**src/rtl/uart_tx_fifo.sv**
```systemverilog
// Transmit FIFO between the APB register side and the UART transmitter: active-low push/pop strobes,
// registered head byte, register-decoded flags. Define UART_TX_FIFO_ERR_EN to enable the sticky overflow flag.
module uart_tx_fifo #(
   parameter int DEPTH_LOG2 = 4,
   parameter int WIDTH      = 8
) (
   input  logic                  clk,
   input  logic                  reset_n,
   input  logic                  write_n,
   input  logic [WIDTH-1:0]      data_in,
   input  logic                  read_n,
   input  logic                  flush,
   output logic [WIDTH-1:0]      data_out,
   output logic                  fifo_empty,
   output logic                  fifo_full,
   output logic [DEPTH_LOG2:0]   level,
   output logic                  overflow,
   input  logic                  clr_err
);

   localparam int unsigned ENTRIES = 1 << DEPTH_LOG2;
   localparam logic [DEPTH_LOG2:0] FULL_CNT = (DEPTH_LOG2+1)'(ENTRIES);
   localparam logic [DEPTH_LOG2:0] ONE_CNT  = (DEPTH_LOG2+1)'(1);
   localparam logic [DEPTH_LOG2-1:0] ONE_PTR = DEPTH_LOG2'(1);

   logic [WIDTH-1:0]      mem [ENTRIES];
   logic [DEPTH_LOG2-1:0] wptr_q, wptr_d;
   logic [DEPTH_LOG2-1:0] rptr_q, rptr_d;
   logic [DEPTH_LOG2:0]   count_q, count_d;
   logic [WIDTH-1:0]      data_out_q, data_out_d;
   logic                  overflow_q, overflow_d;
   logic                  push_ok, pop_ok, drop;

   assign fifo_empty = (count_q == '0);
   assign fifo_full  = (count_q == FULL_CNT);
   assign level      = count_q;
   assign data_out   = data_out_q;
   assign overflow   = overflow_q;

   always_comb begin
      pop_ok     = !read_n && !fifo_empty && !flush;
      // A full FIFO still takes a push when the same cycle frees the head slot.
      push_ok    = !write_n && (!fifo_full || pop_ok) && !flush;
      drop       = !write_n && fifo_full && !pop_ok && !flush;
      wptr_d     = wptr_q;
      rptr_d     = rptr_q;
      count_d    = count_q;
      data_out_d = data_out_q;
      if (flush) begin
         wptr_d  = '0;
         rptr_d  = '0;
         count_d = '0;
      end else begin
         if (push_ok) wptr_d = wptr_q + ONE_PTR;
         if (pop_ok) begin
            rptr_d     = rptr_q + ONE_PTR;
            data_out_d = mem[rptr_q];
         end
         if (push_ok && !pop_ok)      count_d = count_q + ONE_CNT;
         else if (pop_ok && !push_ok) count_d = count_q - ONE_CNT;
      end
`ifdef UART_TX_FIFO_ERR_EN
      overflow_d = overflow_q;
      if (clr_err) overflow_d = 1'b0;
      if (drop)    overflow_d = 1'b1;
`else
      overflow_d = 1'b0;
`endif
   end

`ifndef UART_TX_FIFO_ERR_EN
   logic unused_clr_err;
   assign unused_clr_err = clr_err ^ drop;
`endif

   always_ff @(posedge clk or negedge reset_n) begin
      if (!reset_n) begin
         wptr_q     <= '0;
         rptr_q     <= '0;
         count_q    <= '0;
         data_out_q <= '0;
         overflow_q <= 1'b0;
      end else begin
         wptr_q     <= wptr_d;
         rptr_q     <= rptr_d;
         count_q    <= count_d;
         data_out_q <= data_out_d;
         overflow_q <= overflow_d;
      end
   end

   // Storage has no reset so it can map onto distributed/block RAM.
   always_ff @(posedge clk) begin
      if (push_ok && reset_n) mem[wptr_q] <= data_in;
   end

endmodule

```
**config.mk**
```make
export PLATFORM = asap7
export DESIGN_NAME = uart_tx_fifo
export DESIGN_NICKNAME = d
export VERILOG_FILES = /design/src/rtl/uart_tx_fifo.sv
export SDC_FILE = /design/constraint.sdc
export NUM_CORES = 1
export LEC_CHECK = 0
export ABC_AREA = 1
export CORE_ASPECT_RATIO = 1.1
export CORE_MARGIN = 1
export CORE_UTILIZATION = 55
export CORNER = BC
export CTS_BUF_LIST = BUFx4_ASAP7_75t_R
export CTS_CLUSTER_SIZE = 14
export DETAILED_ROUTE_END_ITERATION = 6
export DONT_BUFFER_PORTS = 1
export GPL_ROUTABILITY_DRIVEN = 0
export PLACE_DENSITY = 0.7
export SYNTH_ARGS = -nofsm -noshare
export SYNTH_HDL_FRONTEND = slang
export SYNTH_SLANG_ARGS = --single-unit
```
**constraint.sdc**
```tcl
# times in ps, capacitances in fF
create_clock -name clk -period 290 [get_ports clk]
set_input_delay 43.5 -clock clk [delete_from_list [all_inputs] [get_ports clk]]
set_output_delay 43.5 -clock clk [all_outputs]
set_load 0.5 [all_outputs]
```
**Word-level counts from Yosys, hierarchy flattened**

Memories as Yosys holds them, arrays and structs flattened. A register that Yosys moved wholly into a read port is not among the register bits.
Index checks and enable logic that the tools add are counted.

- Bitwise logic cells: 1
- $add $sub $neg: 4
- Eq/ne operators: 1
- Reductions and logical operators: 21
- Mux-type cells: 9

Operator list:

| cell | count |
|---|---|
| 2-to-1 mux 4 bit | 4 |
| 2-to-1 mux 5 bit | 3 |
| adder 4 x 1 -> 4 bit (second input constant) | 2 |
| zero test 1 bit | 8 |
| logical AND 1 bit | 7 |
| adder 5 x 1 -> 5 bit (second input constant) | 1 |
| == test 5 bit (second input constant) | 1 |
| zero test 5 bit | 1 |
| subtractor 5 x 1 -> 5 bit (second input constant) | 1 |
| nonzero test 2 bit | 2 |
| nonzero test 3 bit | 1 |
| 2-to-1 mux 1 bit | 2 |
| AND reduction 2 bit | 1 |
| logical OR 1 bit | 1 |
| NOT 1 bit | 1 |

- Output and inout port bits: 16
- Memories kept: 1
- Flip-flop bits (word level): 13
- Bits in writable memories: 128

Memories:

| name | words | bits a word | read ports | clocked after memory_dff | write ports | RTL line | source |
|---|---|---|---|---|---|---|---|
| mem | 16 | 8 | 1 | 1 | 1 | 26 | `logic [WIDTH-1:0] mem [ENTRIES];` |

**Longest topological paths before layout**

Gate-level depths: netlist of run 1.

- Depth after elaboration: 12
- Depth in mapped cells: 13

**Worst setup path before layout of run 1**

No wires, ideal clock.

- Path kind: register to register
- Start: reg count_q[2], in the netlist level[2]
- End: reg count_q[3], in the netlist level[3]
- Library setup time: 15.9 ps
- Data arrival time: 259.4 ps
- Required time: 274.1 ps
- Slack: 14.7 ps
- Stages on the path, launching flop included: 11
- Cell sequence: DFFASRHQNx1 -> NAND2x2 -> NOR2x1 -> AO21x1 -> BUFx3 -> NAND2x1 -> FAx1 -> FAx1 -> XNOR2x2 -> AO21x1 -> OAI22x1

- Word-level cells in the longest chain between the ends: 10
- Elaborated cells between the ends (all ways): 19
- Classes of those cells: add/sub: 2; eq/ne: 1; mux: 3; reduce/logical: 13

RTL lines:

| what | RTL line | source |
|---|---|---|
| start, declared | 29 | `logic [DEPTH_LOG2:0] count_q, count_d;` |
| start signal, assigned | 86 | `count_q <= count_d;` |
| branches (longest 10 deep; another with subtractor 5 x 1 -> 5 bit) | - |  |

Parallel ways; which one is timed is not known. The select of a mux whose other input is x is not followed.
A chain may end at the register's enable or synchronous reset.

**Worst setup path after layout of run 1**

Ends and elaborated chain as after synthesis.

==> results.md, run 1 <==
* Seq/Total Area, Yosys at slightly below 40%
* Cell Chain, Critical Path: NAND2x2 > NOR2x1 > AO21x1 > NAND2x1 > FAx1 > FAx1 > XNOR2x2 > AO21x1 > OAI22x1 > BUFx2
* Family with the most delay on the worst path: simple AND/OR/NAND/NOR gates
* Via density at approximately 7.5
* DRT antenna net count at 0
* Worst setup SP type: register
* Area delta synth->final at 3.775%
* Drt initial violations at 160
* Count of cell types in the netlist at 35
* Largest family of logic cells by synthesized area: compound AO/OA/AOI/OAI gates
* DR pass1 iterations at 4
* Crit-path slowest cell: DFFASRHQNx1
* Crit-path max FO at 4
* Die Ht at 17.27 um
* HP Class: in -> reg
* Buf+Inv Stages, Crit Path at 1
* Die width at between 15 and 20 um
* Fillers at between 1000 and 1500
* Post-synthesis xor/xnor area fraction at less than 1%
* Fin crit period at 281.0 ps
* Total routed wirelength at about 2400 um
* Critical path type: reg -> reg
* CP max stage delay at about 54 ps
* Max-Cap Viols at 0
* Synth Instances at 931
* Sink Count at 149
* Later-pin clock latency in the skew report at roughly 56 ps
* Post-Route Skew at a little over 4 ps
* Vias post-DR at 7947
* Area occupied by multi-input gates at 60.61 um^2
* Port buffer count at 0
* Mapped Area at approximately 120 um^2
* Synth Area per Inst at between 0.1 and 0.15 um^2
* Worst Slack Setup Final at between 9 and 10 ps
* Total GRT Usage at about 11%
* RSZ-0062 raised after global routing: false
* Status: finished, final reports clean
* Core box area at 209.0 um^2
* Measured slew at the worst slew-check pin at about 150 ps
* Register area at around 45 um^2
* Nets at around 960
* Pre-CTS setup slack at around 18 ps
* Row count at 56
* CP required at approximately 330 ps
* YS warnings at 1
* Flops & latches, synth at approximately 150
* Post-synthesis simple-gate area fraction at approximately 24%
* CP Capture Type: register
* CTS tree: done
* Worst vdd ir at roughly 0.0050 V
* Wire length of the first global-routing pass at 3840 um
* Leak at approximately 70 nW
* Final setup TNS at 0 ps
* Pwr/cell area at 17430 nW/um^2
* Hold Slack at about 3.8 ps
* Largest net degree at the start of global routing at between 60 and 70
* Post-synth ARST share at 14.09%
* CTS max path bufs at 2
* PostCTS Resize Cnt at 0
* Complex-gate fraction of the synthesized area at a little over a quarter
* Post-synthesis adder-cell area fraction at less than 1%
* Clock slew at reported path FFs at 19 ps
* Routed len/inst at roughly 2.3 um
* Vias in the first global route at ~7300
* Die area at between 200 and 300 um^2
* Dpl hpwl at 1584 um
* DRC viols at 0
* Fin crit share at a little over nine tenths
* Root buf cell: BUFx4
* Fin util at between 50 and 60%
* Antenna diodes at 0
* FMAX at 3559 MHz
* CTS HTree Levels at 4
* CTS Buf Count at 17
* Max-slew violations at 0
* Share of cells above drive strength 1 at roughly 18%
* Total power at between 2 and 2.5 mW
* Number of hold violations in the final report at 0
* Top FF cell, synth: DFFHQNx1
* GRT overflow at 0
* Max-slew headroom at a little over half
* Starting density of the core at 55.80%
* CP arrival at 326 ps
* Ports at 30
* Count of final setup violators at 0
==> cell type report <==
cell class	count	area share, %
multi-input cells	599	50.07
flip-flops and latches	149	37.41
inverters	112	4.071
repair buffers	38	2.722
well taps	112	2.698
clock buffers	18	1.518
tie cells	22	0.7950
clock inverters	13	0.7107
==> worst register-to-register path, stage by stage, from the launching register on <==
cell	delay (ps)
DFFASRHQNx1	54
NAND2x2	25
NOR2x1	18
AO21x1	22
NAND2x1	22
FAx1	29
FAx1	26
XNOR2x2	31
AO21x1	17
OAI22x1	9
BUFx2	17
==> routing by layer <==
metal	GRT usage (%)	vias to the layer above	wire length, um
M1	-	3071	-
M2	26.91	4365	931
M3	22.64	476	1213
M4	2.896	31	263
M5	1.828	2	29
M6	0	2	0
M7	0	-	4
==> synth_stat cells (2+ instances only) <==
master	instances	share of area, %
BUFx3	11	0.83
BUFx6f	7	0.87
OA21x2	78	6.8
NOR2x1	113	8.5
AO21x1	91	6.8
NAND2x1	89	6.7
OR3x1	2	0.15
AND3x1	3	0.22
AOI21x1	40	4.0
BUFx2	50	3.1
NOR2x2	2	0.25
INVx1	111	4.2
FAx1	2	0.35
AOI22x1	5	0.63
NAND3x1	7	0.96
AND2x2	4	0.30
OR2x2	4	0.30
AND4x1	64	5.6
OAI21x1	73	7.3
AO32x1	2	0.20
DFFHQNx1	128	32
NAND2x2	8	1.0
DFFASRHQNx1	21	6.8
AOI221x1	5	0.87
==> state kept, by name, indices dropped and copies added (netlist names) <==
signal	cells
mem	128
rptr_q	4
data_out	8
level	5
wptr_q	4
==> placed cells by master, fill, tap and decap left out, types with 2 or more instances in the layout <==
master	synthesis	layout
NAND2x2	8	8
INVx4	0	2
OR3x1	2	2
NAND3x1	7	7
OA21x2	78	78
BUFx4	0	18
FAx1	2	2
DFFASRHQNx1	21	21
INVx3	0	3
DFFHQNx1	128	128
INVx1	111	110
AO32x1	2	2
NOR2x2	2	2
BUFx6f	7	2
AND3x1	3	3
OR2x2	4	4
BUFx2	50	10
AOI22x1	5	5
BUFx3	11	26
INVx2	1	10
OAI21x1	73	73
AOI221x1	5	5
AND2x2	4	4
AOI21x1	40	40
NOR2x1	113	113
AND4x1	64	64
NAND2x1	89	89
TIEHIx1	1	21
AO21x1	91	91
==> through the flow <==
step	instance area (um^2)	std cells
after detailed placement	117.3	1018
after floorplan	117.5	951
after global routing	121.0	1063
after CTS	120.7	1059
final	121.0	1063
after global placement	117.3	1018
==> path summary, 6_finish.rpt <==
kind	start	endpoint	slack [ps]	depth (start not counted)
worst max-delay path	level[2]$_DFFE_PN0P_	level[3]$_DFFE_PN0P_	9	10
worst min-delay path	flush	level[4]$_DFFE_PN0P_	4	3
worst max register to register	level[2]$_DFFE_PN0P_	level[3]$_DFFE_PN0P_	9	10
worst min register to register	data_out[1]$_DFFE_PN0P_	data_out[1]$_DFFE_PN0P_	41	1
max in group asynchronous	reset_n	data_out[6]$_DFFE_PN0P_	262	2
min in group asynchronous	reset_n	level[0]$_DFFE_PN0P_	4	2
==> report_power, final <==
group,internal (mW),switching [mW]
clock network,0.165,0.284
registers,0.919,0.0710
logic,0.288,0.383
total,1.37,0.738
==> cell families (layout without fill, tap and decap cells) <==
| group | after synthesis | in the layout |
|---|---|---|
| other | 2 | 22 |
| adder cells (fa/ha/maj) | 2 | 2 |
| buffers and inverters | 181 | 181 |
| AO/OA/AOI/OAI | 297 | 297 |
| flip-flops | 149 | 149 |
| AND/OR/NAND/NOR | 298 | 298 |
| XOR/XNOR | 2 | 2 |
==> what timing repair did <==
| item | CTS | global route |
|---|---|---|
| setup endpoints to repair | 0 | 1 |
| setup buffers | 0 | 4 |
| hold buffers | 10 | 0 |
| endpoints found under the hold margin | 33 | 0 |
Note: power is estimated with default switching activity, not from simulation.
==> run 2, diff against run 1 <==
==> constraint.sdc (replaced) <==
# times in ps, capacitances in fF
create_clock -name clk -period 290 [get_ports clk]
set_input_delay 29 -clock clk [delete_from_list [all_inputs] [get_ports clk]]
set_output_delay 29 -clock clk [all_outputs]
set_load 0.5 [all_outputs]
==> results.md, run 2 (synthesis gave the netlist of run 1 again) <==
* DRC viols at 0 (unchanged)
* Hold Slack at 1.739 ps (was 3.804 ps)
* Fin crit share at 97.03% (was 96.90%)
* Sink Count at 149 (unchanged)
* CP required at 336 ps (was 335 ps)
* FMAX at 3554 MHz (was 3559 MHz)
* Vias post-DR at 8036 (was 7947)
* Clock slew at reported path FFs at 19 ps (about the same)
* Later-pin clock latency in the skew report at 58 ps (was 56 ps)
* Antenna diodes at 0 (unchanged)
* Max-slew violations at 0 (unchanged)
* Measured slew at the worst slew-check pin at 144.6 ps (was 145.3 ps)
* DR pass1 iterations at 3 (was 4)
* Crit-path max FO at 4 (unchanged)
* Count of final setup violators at 0 (unchanged)
* HP Class: in -> reg (unchanged)
* GRT overflow at 0 (unchanged)
* Nets at 960 (was 955)
* Area delta synth->final at 4.312% (was 3.775%)
* Post-Route Skew at 5.302 ps (was 4.145 ps)
* Final setup TNS at 0 ps (unchanged)
* Pwr/cell area at 17590 nW/um^2 (was 17430 nW/um^2)
* CTS Buf Count at 17 (unchanged)
* CTS tree: done (unchanged)
* Critical path type: reg -> reg (unchanged)
* Total routed wirelength at 2500 um (was 2441 um)
* Routed len/inst at 2.339 um (was 2.296 um)
* Row count at 56 (unchanged)
* Most frequent cells in the layout: 128 x DFFHQNx1, 113 x NOR2x1, 110 x INVx1 (unchanged)
* Vias in the first global route at 7294 (was 7349)
* Ports at 30 (unchanged)
* Total GRT Usage at 11.40% (was 11.13%)
* PostCTS Resize Cnt at 0 (unchanged)
* Reg with most FFs: mem (unchanged)
* Via density at 7.517 (was 7.476)
* Leak at 71.66 nW (was 71.22 nW)
* Drt initial violations at 144 (was 160)
* CP Capture Type: register (unchanged)
* CTS max path bufs at 2 (unchanged)
* RSZ-0062 raised after global routing: false (unchanged)
* Worst vdd ir at 0.005171 V (was 0.004953 V)
* Max-slew headroom at 54.83% (was 54.60%)
* Commonest non-fill, non-tap cell in the layout: DFFHQNx1 (unchanged)
* Max-Cap Viols at 0 (unchanged)
* Die area at 274.4 um^2 (unchanged)
* M2 wire length at 953 um (was 931 um)
* CTS HTree Levels at 4 (unchanged)
* Starting density of the core at 55.80% (unchanged)
* Worst setup SP type: register (unchanged)
* CP arrival at 327 ps (was 326 ps)
* Die Ht at 17.27 um (unchanged)
* Status: finished, final reports clean (unchanged)
* M4 routed WL at 246 um (was 263 um)
* Core box area at 209.0 um^2 (unchanged)
* Share of cells above drive strength 1 at 18.39% (was 17.88%)
* Largest net degree at the start of global routing at 65 (unchanged)
* DRT antenna net count at 0 (unchanged)
* M3 wire length at 1272 um (was 1213 um)
* Dpl hpwl at 1587 um (was 1584 um)
* Number of hold violations in the final report at 0 (unchanged)
* Fin crit period at 281.4 ps (was 281.0 ps)
* Die width at 15.89 um (unchanged)
* Wire length of the first global-routing pass at 3915 um (was 3840 um)
* Port buffer count at 0 (unchanged)
* Root buf cell: BUFx4 (unchanged)
* Max reg flops at 128 (unchanged)
[run 2: final cells by class]
type / instances / area (um^2)
Tap cell: 112 / 3.266
Multi-Input combinational cell: 599 / 60.61
Tie cell: 22 / 0.9623
Fill cell: 1103 / 87.35
Sequential cell: 149 / 45.29
Clock buffer: 18 / 1.837
Timing Repair Buffer: 43 / 3.689
Inverter: 112 / 4.928
Clock inverter: 14 / 1.094
[run 2: critical path, cell delays in order, from the launching register on]
cell,delay [ps]
DFFASRHQNx1,57
NAND2x2,24
NOR2x1,17
AO21x1,22
NAND2x1,22
FAx1,28
FAx1,25
XNOR2x2,31
AO21x1,17
OAI22x1,9
BUFx2,17
[run 2: worst paths after layout]
path                            cells after the start                 endpoint  slack [ps]                    start
worst max-delay path                               10     level[3]$_DFFE_PN0P_           9     level[3]$_DFFE_PN0P_
worst min-delay path                                4    wptr_q[0]$_DFFE_PN0P_           2                   read_n
worst max register to register                     10     level[3]$_DFFE_PN0P_           9     level[3]$_DFFE_PN0P_
worst min register to register                      1  data_out[1]$_DFFE_PN0P_          41  data_out[1]$_DFFE_PN0P_
max in group asynchronous                           3  data_out[6]$_DFFE_PN0P_         266                  reset_n
min in group asynchronous                           3     level[1]$_DFFE_PN0P_           3                  reset_n
[run 2: layer usage]
layer | GRT usage [%] | share of wire, % | up-vias
M1 | - | - | 3082
M2 | 27.37 | 38 | 4432
M3 | 23.24 | 51 | 496
M4 | 3.158 | 9.8 | 26
M5 | 1.799 | 1.2 | 0
M6 | 0 | 0 | 0
M7 | 0 | 0 | -
[run 2: power breakdown]
group	internal [mW]	switching, mW
clock	0.173	0.303
combinational	0.286	0.389
sequential	0.918	0.0717
total	1.38	0.764
[run 2: what timing repair did]
| action | 4_1_cts | 5_1_grt |
|---|---|---|
| hold buffers | 17 | 0 |
| endpoints found under the hold margin | 36 | 0 |
| setup buffers | 0 | 3 |
| setup endpoints to repair | 0 | 1 |
[run 2: per-stage QoR]
| step | cell area (um^2) | cells | util (%) | setup slack, ps | total power [mW] |
|---|---|---|---|---|---|
| CTS | 121.4 | 1066 | 58.08 | 1.326 | 2.130 |
| global route | 121.7 | 1069 | 58.21 | 1.746 | 2.199 |
| global placement | 117.2 | 1017 | 56.09 | 19.90 | 1.660 |
| detailed placement | 117.2 | 1017 | 56.09 | 18.09 | 1.671 |
| finish | 121.7 | 1069 | 58.21 | 8.613 | 2.141 |
| floorplan | 117.5 | 951 | - | 14.72 | 1.603 |
